===== src/rtl/multicycle_ctrl.sv =====
// multicycle_ctrl: FETCH/DECODE/EXEC/MEM/WB sequencer for the 25-opcode datapath
// with imem/dmem handshakes, latched opcode, fault reporting and a retired-instruction counter.
module multicycle_ctrl #(
    parameter int MUL_CYCLES    = 4,
    parameter int FETCH_TIMEOUT = 255
) (
    input  logic        clk,
    input  logic        rst_n,
    input  logic        start,
    input  logic [5:0]  opcode,
    input  logic        br_cond,
    input  logic        imem_ack,
    input  logic        dmem_ack,
    output logic        imem_req,
    output logic        ir_we,
    output logic        pc_we,
    output logic [1:0]  pc_sel,
    output logic [3:0]  alu_op,
    output logic        alu_src_imm,
    output logic        dmem_req,
    output logic        dmem_we,
    output logic [1:0]  dmem_size,
    output logic        reg_we,
    output logic [1:0]  reg_dst,
    output logic [1:0]  wb_sel,
    output logic        retire,
    output logic [31:0] instr_count,
    output logic        halted,
    output logic [1:0]  fault
);
    typedef enum logic [2:0] {IDLE, FETCH, DECODE, EXEC, MEM, WB, HALT} state_t;
    state_t state, state_nxt;
    logic [5:0]  opcode_q;
    logic [3:0]  mul_cnt;
    logic [31:0] to_cnt;
    logic [1:0]  fault_q, fault_nxt;
    logic [3:0]  i_alu;
    logic is_r, is_i, is_ld, is_st, is_lui, is_mul, is_br, is_j, is_jal, is_jr, mul_last, to_hit;
    assign is_r   = opcode_q <= 6'd5;
    assign is_i   = opcode_q inside {[6'd6:6'd10]};
    assign is_ld  = opcode_q inside {[6'd11:6'd13]};
    assign is_lui = opcode_q == 6'd14;
    assign is_mul = opcode_q == 6'd15;
    assign is_st  = opcode_q inside {[6'd16:6'd18]};
    assign is_br  = opcode_q inside {[6'd19:6'd21]};
    assign is_j   = opcode_q == 6'd22;
    assign is_jal = opcode_q == 6'd23;
    assign is_jr  = opcode_q == 6'd24;
    // addi/subi/andi/ori/slti skip nor (3) in the ALU encoding
    assign i_alu    = opcode_q[3:0] - (opcode_q >= 6'd9 ? 4'd5 : 4'd6);
    assign mul_last = mul_cnt == 4'(MUL_CYCLES - 1);
    assign to_hit   = FETCH_TIMEOUT != 0 && to_cnt == 32'(FETCH_TIMEOUT - 1);
    assign fault    = fault_q;
    always_ff @(posedge clk) begin
        if (!rst_n) begin
            state       <= IDLE;
            opcode_q    <= '0;
            mul_cnt     <= '0;
            to_cnt      <= '0;
            fault_q     <= '0;
            instr_count <= '0;
        end else begin
            state   <= state_nxt;
            fault_q <= fault_nxt;
            if (state == DECODE)
                opcode_q <= opcode;
            mul_cnt <= (state == EXEC && state_nxt == EXEC) ? mul_cnt + 4'd1 : 4'd0;
            to_cnt  <= (state == FETCH && !imem_ack) ? to_cnt + 32'd1 : 32'd0;
            if (retire)
                instr_count <= instr_count + 32'd1;
        end
    end
    always_comb begin
        state_nxt   = state;
        fault_nxt   = fault_q;
        imem_req    = 1'b0;
        ir_we       = 1'b0;
        pc_we       = 1'b0;
        pc_sel      = 2'd0;
        alu_op      = 4'd0;
        alu_src_imm = 1'b0;
        dmem_req    = 1'b0;
        dmem_we     = 1'b0;
        dmem_size   = 2'd0;
        reg_we      = 1'b0;
        reg_dst     = 2'd0;
        wb_sel      = 2'd0;
        retire      = 1'b0;
        halted      = 1'b0;
        case (state)
            IDLE: state_nxt = start ? FETCH : IDLE;
            FETCH: begin
                imem_req  = 1'b1;
                ir_we     = 1'b1;
                pc_we     = imem_ack;
                state_nxt = imem_ack ? DECODE : to_hit ? HALT : FETCH;
                fault_nxt = (!imem_ack && to_hit) ? 2'd2 : fault_q;
            end
            DECODE: begin
                retire    = opcode == 6'd63;
                state_nxt = opcode > 6'd24 ? HALT : EXEC;
                fault_nxt = (opcode > 6'd24 && opcode != 6'd63) ? 2'd1 : fault_q;
            end
            EXEC: begin
                alu_op      = is_r ? opcode_q[3:0] : is_i ? i_alu : is_lui ? 4'd7 : is_mul ? 4'd6 : 4'd0;
                alu_src_imm = is_i | is_ld | is_st | is_lui;
                pc_we       = is_br ? br_cond : (is_j | is_jal | is_jr);
                pc_sel      = is_br ? 2'd1 : is_jr ? 2'd3 : (is_j | is_jal) ? 2'd2 : 2'd0;
                reg_we      = is_jal;
                reg_dst     = is_jal ? 2'd2 : 2'd0;
                wb_sel      = is_jal ? 2'd2 : 2'd0;
                retire      = is_br | is_j | is_jal | is_jr;
                state_nxt   = retire ? FETCH : (is_ld | is_st) ? MEM : (is_mul && !mul_last) ? EXEC : WB;
            end
            MEM: begin
                dmem_req  = 1'b1;
                dmem_we   = is_st;
                dmem_size = opcode_q[1:0] - (is_st ? 2'd0 : 2'd3);
                retire    = is_st & dmem_ack;
                state_nxt = !dmem_ack ? MEM : is_st ? FETCH : WB;
            end
            WB: begin
                reg_we    = 1'b1;
                reg_dst   = (is_r | is_mul) ? 2'd0 : 2'd1;
                wb_sel    = is_ld ? 2'd1 : 2'd0;
                retire    = 1'b1;
                state_nxt = FETCH;
            end
            HALT: halted = 1'b1;
            default: state_nxt = IDLE;
        endcase
    end
endmodule

===== config.mk =====
export PLATFORM = asap7
export DESIGN_NAME = multicycle_ctrl
export DESIGN_NICKNAME = d
export VERILOG_FILES = /design/src/rtl/multicycle_ctrl.sv
export SDC_FILE = /design/constraint.sdc
export NUM_CORES = 1
export LEC_CHECK = 0
export BUFFER_PORTS_ARGS = -buffer_cell BUFx2_ASAP7_75t_R
export CAP_MARGIN = 10
export CORE_AREA = 3 3 14.9 15.1
export CORNER = TC
export CTS_BUF_LIST = BUFx4_ASAP7_75t_R
export DETAILED_ROUTE_END_ITERATION = 8
export DIE_AREA = 0 0 17.9 18.1
export PLACE_DENSITY_LB_ADDON = 0.3
export SLEW_MARGIN = 20
export SYNTH_ARGS = -nofsm -noshare
export SYNTH_HDL_FRONTEND = slang
export SYNTH_SLANG_ARGS = --single-unit

===== constraint.sdc =====
# times in ps, capacitances in fF
create_clock -name clk -period 1030 [get_ports clk]
set_clock_uncertainty 20 [all_clocks]
set_input_delay 103 -clock clk [delete_from_list [all_inputs] [get_ports clk]]
set_output_delay 103 -clock clk [all_outputs]
set_load 1 [all_outputs]

==> flow_summary.json, run 1 <==
{
  "num_vias": 4539,
  "dp_cells": 623,
  "status": "finished clean",
  "ys_warn_count": 1,
  "synth-adder-area-share_pct": 0,
  "final_cells": 639,
  "power_density_nw_per_um2": 2350,
  "syn_inst": 501,
  "ff_latch_area_um2": 23.0,
  "cts_setup_buffers": 0,
  "cp.arrival_ps": 437,
  "cts_tree": "done",
  "internal_power_w": 0.000117,
  "r2r_cells": 6,
  "slowest_stage": "DFFHQNx1",
  "gr-total-overflow": 0,
  "ys_async_sr_fraction_pct": 0,
  "path_class": "reg -> out",
  "first_iter_violations": 152,
  "ctsHtreeMaxLevel": 3,
  "fin_crit_ps": 560,
  "synth_comb_area_leader": "simple AND/OR/NAND/NOR gates",
  "avgViaCountPerCell": 7.10,
  "clkPwrFrac_pct": 31.7,
  "syn_avg_cell_area_um2": 0.125,
  "p_seq_share_pct": 58.7,
  "p_sw_w": 0.0000448,
  "finalSetupViolations": 0,
  "io_buffers": 65,
  "design_area_um2": 69.0,
  "ys_ff_latch": 79,
  "synthFlopType": "DFFHQNx1",
  "wl_per_cell_um": 2.01,
  "wl_m2_um": 502,
  "setup_tns_ps": 0,
  "startpoint_type": "flip-flop",
  "crit_fanout": 26,
  "cts_resized": 0,
  "drc_errors": 0,
  "n_fill_cell": 715,
  "wl_m4_um": 137,
  "drt_first_pass_iters": 4,
  "die_h_um": 18.1,
  "ant_nets": 0,
  "min-delay-start": "to_cnt[21]$_SDFF_PN0_",
  "synth-xor-area-share_pct": 5.12,
  "grt_pass1_vias": 4130,
  "r2r_slack_ps": 595,
  "clock_latency_ps": 65,
  "area_growth_pct": 10.2,
  "m3WireLength_um": 610,
  "path_cells": "AND3x1, OA22x2, AOI211x1, AND2x2, INVx2, BUFx2",
  "slew_viol_final": 0,
  "leakage_nw": 65.5,
  "r2r-start": "opcode_q[1]$_SDFFE_PN0P_",
  "vdd_drop_max_uv": 730,
  "grt_pass1_wl_um": 2050,
  "final.period_utilization_pct": 54.4,
  "cp.required_ps": 907,
  "place_congestion": 0.520,
  "fmax_ghz": 1.78,
  "cts_buffer_depth": 2,
  "grt_max_degree": 41,
  "synthSimpleGateAreaFrac_pct": 35.2,
  "max_stage_delay_ps": 103,
  "final_nets": 560,
  "cts_buffers": 9,
  "hold_class": "reg -> reg",
  "postLayoutCoreUtil_pct": 50.3,
  "tightest_slew_ps": 217,
  "post-dp-hpwl_um": 1000,
  "highest_layer": "M5",
  "die_x_um": 17.9,
  "synth_area_um2": 62.6,
  "io_pins": 67,
  "final_layout_size_suffix_gt1_share_pct": 31.6,
  "min_to": "to_cnt[21]$_SDFF_PN0_",
  "crit_buf_inv": 2,
  "core_um2": 137,
  "netSwitchingFraction_pct": 27.6,
  "path_clk_slew_ps": 25,
  "synth_compound_area_share_pct": 15.6,
  "grt_usage_pct": 4.82,
  "ys_seq_area_share_pct": 36.8,
  "crit_family": "simple AND/OR/NAND/NOR gates",
  "die-area_um2": 324,
  "hold_violations": 0,
  "clock_sinks": 79,
  "drv_cap": 0,
  "combPwrFrac_pct": 9.7,
  "hold_path_depth": 1,
  "cts_root_buffer": "BUFx4",
  "antenna_cells_inserted": 0,
  "r2r_end": "instr_count[7]$_SDFFE_PN0P_",
  "synthesis.nets": 513,
  "num_rows": 43,
  "endpoint_kind": "output pin",
  "wl_um": 1290,
  "multi_input_area_um2": 35.0,
  "start_util_pct": 45.6,
  "cts_hold_buffers": 0,
  "grt_setup_unrepaired": "false",
  "synth.distinct_cells": 38,
  "maxSlewHeadroom_pct": 32.0,
  "placed_cell_area_um2": 67.6
}
==> per-stage QoR <==
stage	hold WS [ps]	setup WS, ps	power, W
floorplan	34.5	636	0.000113
finish	36.8	470	0.000162
detailed placement	37.7	540	0.000115
CTS	37.4	475	0.000163
global placement	36.3	544	0.000115
global route	39.2	455	0.000167
==> logic make-up (layout without fill, tap and decap cells) <==
family,count (synthesis),count (layout)
buf+inv,80,132
flops,79,79
xor+xnor,20,20
compound gates,84,84
other cells,1,1
simple gates,237,237
==> power groups by stage <==
stage                     Combinational, W  Clock (W)  Sequential [W]
after floorplan                  0.0000157          0       0.0000971
after global placement           0.0000157          0       0.0000990
after detailed placement         0.0000158          0       0.0000991
after CTS                        0.0000158  0.0000522       0.0000951
after global routing             0.0000166  0.0000552       0.0000953
final                            0.0000157  0.0000514       0.0000952
==> layout make-up <==
type	instances	area share, %
multi-input cells	341	50.7
flip-flops and latches	79	33.4
repair buffers	65	6.87
well taps	86	3.63
inverters	51	3.27
clock buffers	9	1.33
clock inverters	7	0.718
tie cells	1	0.0634
==> cell usage after synthesis, drive strengths merged (15+ instances only) <==
| cell type | instances | area, um2 |
|---|---|---|
| DFFHQN | 79 | 23.0 |
| INV | 51 | 2.26 |
| AND3 | 46 | 4.05 |
| OR3 | 43 | 3.78 |
| NAND2 | 37 | 3.24 |
| AND2 | 31 | 2.77 |
| BUF | 29 | 2.27 |
| OR4 | 24 | 2.45 |
| AO21 | 22 | 1.92 |
| OAI21 | 21 | 2.45 |
| OR2 | 16 | 1.40 |
| AND4 | 15 | 1.53 |
==> flip-flops by register name, indices dropped and copies added (netlist names) <==
register and flops:
state 3, fault 2, instr_count 32, to_cnt 32, mul_cnt 4, opcode_q 6
==> layout by cell type, fill, tap and decap left out, types with 21 or more instances in the layout <==
cell type	n
NAND2x1	37
AND3x1	44
AND2x2	30
DFFHQNx1	79
AO21x1	22
BUFx2	65
OR4x1	24
OR3x1	42
INVx1	49
OAI21x1	21
==> worst reg2reg max path, delay by kind of cell, from the launching register on <==
family,cells,stage delay (ps)
simple gates,3,194
compound gates,3,104
flops,1,103
==> per-layer routing <==
metal,global-route usage [%],up-vias
M1,-,1846
M2,10.3,2404
M3,9.43,235
M4,2.45,54
M5,1.28,0
M6,0,0
M7,0,-
==> worst max path at each step <==
stage / startpoint / to / slack, ps / cells after the start
global placement: opcode[2] / retire / 544 / 7
global route: opcode_q[1]$_SDFFE_PN0P_ / retire / 455 / 6
detailed placement: opcode[2] / retire / 540 / 7
finish: opcode_q[1]$_SDFFE_PN0P_ / retire / 470 / 6
CTS: opcode_q[1]$_SDFFE_PN0P_ / retire / 475 / 6
floorplan: opcode[2] / retire / 636 / 5
Note: power is estimated with default switching activity, not from simulation.
==> inputs of run 2 (changes only) <==
==> constraint.sdc (replaced) <==
# times in ps, capacitances in fF
create_clock -name clk -period 530 [get_ports clk]
set_clock_uncertainty 20 [all_clocks]
set_input_delay 53 -clock clk [delete_from_list [all_inputs] [get_ports clk]]
set_output_delay 53 -clock clk [all_outputs]
set_load 1 [all_outputs]
==> flow_summary.json, run 2 (synthesized netlist as in run 1, its figures left out) <==
{
  "startpoint": "opcode_q[1]$_SDFFE_PN0P_",
  "clkPwrFrac_pct": 32.2,
  "gr-total-overflow": 0,
  "avgViaCountPerCell": 6.94,
  "final_nets": 568,
  "cts_root_buffer": "BUFx4",
  "p_sw_w": 0.0000870,
  "fmax_ghz": 2.00,
  "ctsHtreeMaxLevel": 3,
  "final_cell_mix": "DFFHQNx1, BUFx2, INVx1",
  "core_um2": 137,
  "clock_latency_ps": 66,
  "antenna_cells_inserted": 0,
  "slew_viol_final": 0,
  "die-area_um2": 324,
  "cts_buffers": 9,
  "hold_class": "in -> reg",
  "whs_ps": 16.5,
  "r2r-start": "opcode_q[1]$_SDFFE_PN0P_",
  "grt_max_degree": 40,
  "cts_tree": "done",
  "cts_resized": 0,
  "maxSlewHeadroom_pct": 30.4,
  "path_cells": "AND3x1, OA22x2, AOI211x1, AND2x2, INVx2, BUFx2",
  "path_clk_slew_ps": 25,
  "first_iter_violations": 110,
  "clock_sinks": 79,
  "start_util_pct": 45.6,
  "crit_family": "simple AND/OR/NAND/NOR gates",
  "finalSetupViolations": 0,
  "grt_setup_unrepaired": "false",
  "drc_errors": 0,
  "die_x_um": 17.9,
  "post-dp-hpwl_um": 995,
  "netSwitchingFraction_pct": 27.3,
  "internal_power_w": 0.000232,
  "wl_um": 1290,
  "area_growth_pct": 11.3,
  "setup_tns_ps": 0,
  "final.period_utilization_pct": 94.1,
  "busiest_layer": "M2",
  "final_layout_size_suffix_gt1_share_pct": 32.6,
  "status": "finished clean",
  "io_buffers": 65,
  "grt_pass1_vias": 4107,
  "p_seq_share_pct": 57.7,
  "drv_cap": 0,
  "grt_use_m3_pct": 9.32,
  "power_density_nw_per_um2": 4580,
  "cts_setup_buffers": 0,
  "max_stage_delay_ps": 101,
  "cts_hold_buffers": 5,
  "crit_fanout": 26,
  "tightest_slew_ps": 223,
  "endpoint_kind": "output pin",
  "ant_nets": 0,
  "combPwrFrac_pct": 10.1,
  "crit_buf_inv": 2,
  "num_rows": 43,
  "min-delay-start": "opcode[4]",
  "cp.arrival_ps": 426,
  "final_common_cell": "DFFHQNx1",
  "vdd_drop_max_uv": 1420,
  "hold_violations": 0,
  "die_h_um": 18.1,
  "num_vias": 4488,
  "cts_buffer_depth": 2,
  "grt_usage_pct": 4.77,
  "drt_first_pass_iters": 4,
  "io_pins": 67,
  "grt_pass1_wl_um": 2000,
  "wl_per_cell_um": 1.99,
  "cp.required_ps": 457,
  "path_class": "reg -> out",
  "globalRoutem4Util_pct": 2.54,
  "startpoint_type": "flip-flop",
  "largestRegisters": "instr_count (32), to_cnt (32), opcode_q (6)",
  "leakage_nw": 66.3,
  "slowest_stage": "DFFHQNx1",
  "place_congestion": 0.512,
  "grtUsagem2_pct": 10.2,
  "fin_crit_ps": 499
}
-- run 2: changes by cell type in the layout (fill, tap and decap cells not counted) --
cell / delta
BUFx4: +1
INVx2: -2
INVx3: +1
BUFx3: +2
BUFx2: +6
-- run 2: stage by stage --
step,area [um2],std cells,worst slack (ps),total power (W),utilization (%)
after CTS,69.6,646,28.2,0.000320,50.7
after floorplan,62.6,501,147,0.000219,-
after global routing,69.7,647,13.9,0.000328,50.8
final,69.7,647,31.0,0.000319,50.8
after detailed placement,67.8,625,105,0.000223,49.4
after global placement,67.8,625,112,0.000223,49.4
-- run 2: layout make-up --
class	count	area, um2
clock buffers	10	1.02
inverters	51	2.26
tie cells	1	0.0437
flip-flops and latches	79	23.0
well taps	86	2.51
fillers	722	67.6
clock inverters	6	0.452
repair buffers	73	5.35
multi-input cells	341	35.0
-- run 2: power groups by stage --
stage,Sequential (W),Clock (W),Combinational [W]
after floorplan,0.000189,0,0.0000304
after CTS,0.000184,0.000104,0.0000322
after global routing,0.000184,0.000110,0.0000339
after global placement,0.000192,0,0.0000314
after detailed placement,0.000192,0,0.0000315
final,0.000184,0.000103,0.0000322
-- run 2: per-layer routing --
| metal | vias up | wire length, um |
|---|---|---|
| M5 | 0 | 26 |
| M2 | 2371 | 498 |
| M6 | 0 | 0 |
| M3 | 212 | 617 |
| M4 | 43 | 144 |
| M7 | - | 0 |
| M1 | 1862 | - |
-- run 2: worst register-to-register path: stages, from the launching register on --
cell and delay (ps):
DFFHQNx1 101, AND3x1 43, OA22x2 29, AOI211x1 58, AND2x2 85, OR5x1 66
AOI211x1 17
-- run 2: final timing paths --
check                                endpoint  slack (ps)  cells after the start
setup / recovery                       retire          31                      6
hold / removal       opcode_q[4]$_SDFFE_PN0P_          17                      3
setup reg to reg  instr_count[7]$_SDFFE_PN0P_          98                      6
hold reg to reg         to_cnt[21]$_SDFF_PN0_          36                      1
==> inputs of run 3 (changes only) <==
--- a/config.mk
+++ b/config.mk
@@ -7,11 +7,11 @@
 export LEC_CHECK = 0
 export BUFFER_PORTS_ARGS = -buffer_cell BUFx2_ASAP7_75t_R
 export CAP_MARGIN = 10
-export CORE_AREA = 3 3 14.9 15.1
+export CORE_AREA = 3 3 13.4 13.6
 export CORNER = TC
 export CTS_BUF_LIST = BUFx4_ASAP7_75t_R
 export DETAILED_ROUTE_END_ITERATION = 8
-export DIE_AREA = 0 0 17.9 18.1
+export DIE_AREA = 0 0 16.4 16.6
 export PLACE_DENSITY_LB_ADDON = 0.3
 export SLEW_MARGIN = 20
 export SYNTH_ARGS = -nofsm -noshare
==> constraint.sdc (replaced) <==
# times in ps, capacitances in fF
create_clock -name clk -period 530 [get_ports clk]
set_clock_uncertainty 20 [all_clocks]
set_input_delay 26.5 -clock clk [delete_from_list [all_inputs] [get_ports clk]]
set_output_delay 26.5 -clock clk [all_outputs]
set_load 1 [all_outputs]
==> flow_summary.json, run 3 (synthesized netlist as in run 1, its figures left out) <==
{
  "internal_power_w": 0.000237,
  "p_sw_w": 0.0000826,
  "design_area_um2": 69.9,
  "num_rows": 38,
  "path_class": "reg -> out",
  "vdd_drop_max_uv": 2290,
  "start_util_pct": 58.9,
  "endpoint_kind": "output pin",
  "finalSetupViolations": 0,
  "m3WireLength_um": 658,
  "die-area_um2": 272,
  "cts_buffers": 9,
  "io_pins": 67,
  "final.period_utilization_pct": 89.2,
  "die_h_um": 16.6,
  "avgViaCountPerCell": 7.24,
  "grt_pass1_vias": 4300,
  "hold_class": "in -> reg",
  "cts_root_buffer": "BUFx4",
  "final_cell_mix": "DFFHQNx1, BUFx2, INVx1",
  "hold_violations": 0,
  "post-dp-hpwl_um": 994,
  "fin_crit_ps": 473,
  "grt_max_degree": 41,
  "cp.required_ps": 484,
  "clkPwrFrac_pct": 32.1,
  "grt_setup_unrepaired": "false",
  "final_common_cell": "DFFHQNx1",
  "antenna_cells_inserted": 0,
  "wl_per_cell_um": 1.99,
  "grt_usage_pct": 5.56,
  "final_cells": 643,
  "cts_buffer_depth": 2,
  "clock_sinks": 79,
  "place_congestion": 0.521,
  "drv_cap": 0,
  "r2r-start": "opcode_q[1]$_SDFFE_PN0P_",
  "ctsHtreeMaxLevel": 3,
  "placed_cell_area_um2": 67.4,
  "startpoint_type": "flip-flop",
  "ant_nets": 0,
  "leakage_nw": 66.7,
  "core_um2": 106,
  "wl_m4_um": 124,
  "maxSlewHeadroom_pct": 55.5,
  "num_vias": 4658,
  "p_seq_share_pct": 57.8,
  "dp_cells": 614,
  "gr-total-overflow": 0,
  "drc_errors": 0,
  "first_iter_violations": 113,
  "wl_um": 1280,
  "combPwrFrac_pct": 10.1,
  "wl_m2_um": 457,
  "slew_viol_final": 0,
  "final_layout_size_suffix_gt1_share_pct": 33.3,
  "drt_first_pass_iters": 3,
  "postLayoutCoreUtil_pct": 65.7,
  "netSwitchingFraction_pct": 25.8,
  "power_density_nw_per_um2": 4580,
  "cp.arrival_ps": 426,
  "grt_pass1_wl_um": 2050,
  "status": "finished clean",
  "min-delay-start": "rst_n",
  "startpoint": "opcode_q[1]$_SDFFE_PN0P_",
  "setup_tns_ps": 0,
  "crit_fanout": 26,
  "largestRegisters": "instr_count (32), to_cnt (32), opcode_q (6)",
  "final_nets": 574,
  "path_clk_slew_ps": 23,
  "tightest_slew_ps": 143,
  "clock_latency_ps": 63,
  "fmax_ghz": 2.12,
  "area_growth_pct": 11.5,
  "cts_tree": "done",
  "die_x_um": 16.4,
  "io_buffers": 65
}
## run 3: what timing repair did
item                                   in CTS  in global routing
hold buffers                               13                  0
setup buffers                               0                  0
endpoints found under the hold margin       7                  0
gates resized for setup                     0                  0
## run 3: stage by stage
stage          hold slack, ps  power [W]  worst slack [ps]
2_1_floorplan            25.9   0.000219               147
3_3_place_gp             35.9   0.000223               115
3_5_place_dp             37.1   0.000223               106
4_1_cts                  7.75   0.000320              58.9
5_1_grt                  6.80   0.000327              41.0
6_report                 4.53   0.000320              57.2
## run 3: final timing paths
kind | to | slack, ps | cells after the start
setup / recovery | retire | 57 | 6
hold / removal | instr_count[4]$_SDFFE_PN0P_ | 5 | 2
setup reg to reg | instr_count[7]$_SDFFE_PN0P_ | 100 | 6
hold reg to reg | to_cnt[21]$_SDFF_PN0_ | 36 | 1
## run 3: area by class of cell
type	instances	area, um2
Fill cell	569	36.5
Multi-Input combinational cell	341	35.0
Sequential cell	79	23.0
Timing Repair Buffer	79	5.77
Inverter	51	2.26
Tap cell	76	2.22
Clock buffer	12	1.22
Clock inverter	4	0.277
Tie cell	1	0.0437
## run 3: power by group through the flow
stage	sequential (W)	combinational (W)	clock, W
after global routing	0.000185	0.0000340	0.000108
after floorplan	0.000189	0.0000304	0
final	0.000185	0.0000324	0.000103
after CTS	0.000185	0.0000324	0.000103
after global placement	0.000192	0.0000305	0
after detailed placement	0.000192	0.0000307	0
## run 3: per-layer routing
metal | GRT usage (%) | vias to the layer above | share of wire (%)
M1 | - | 1874 | -
M2 | 11.6 | 2504 | 36
M3 | 11.7 | 233 | 51
M4 | 1.91 | 47 | 9.7
M5 | 1.61 | 0 | 3.2
M6 | 0 | 0 | 0
M7 | 0 | - | 0
## run 3: worst max-delay path, stage by stage, from the launching register on
cell and delay, ps:
DFFHQNx1 100, OR2x2 39, AND5x1 59, NAND3x1 39
AND2x2 72, INVx2 21, BUFx2 24
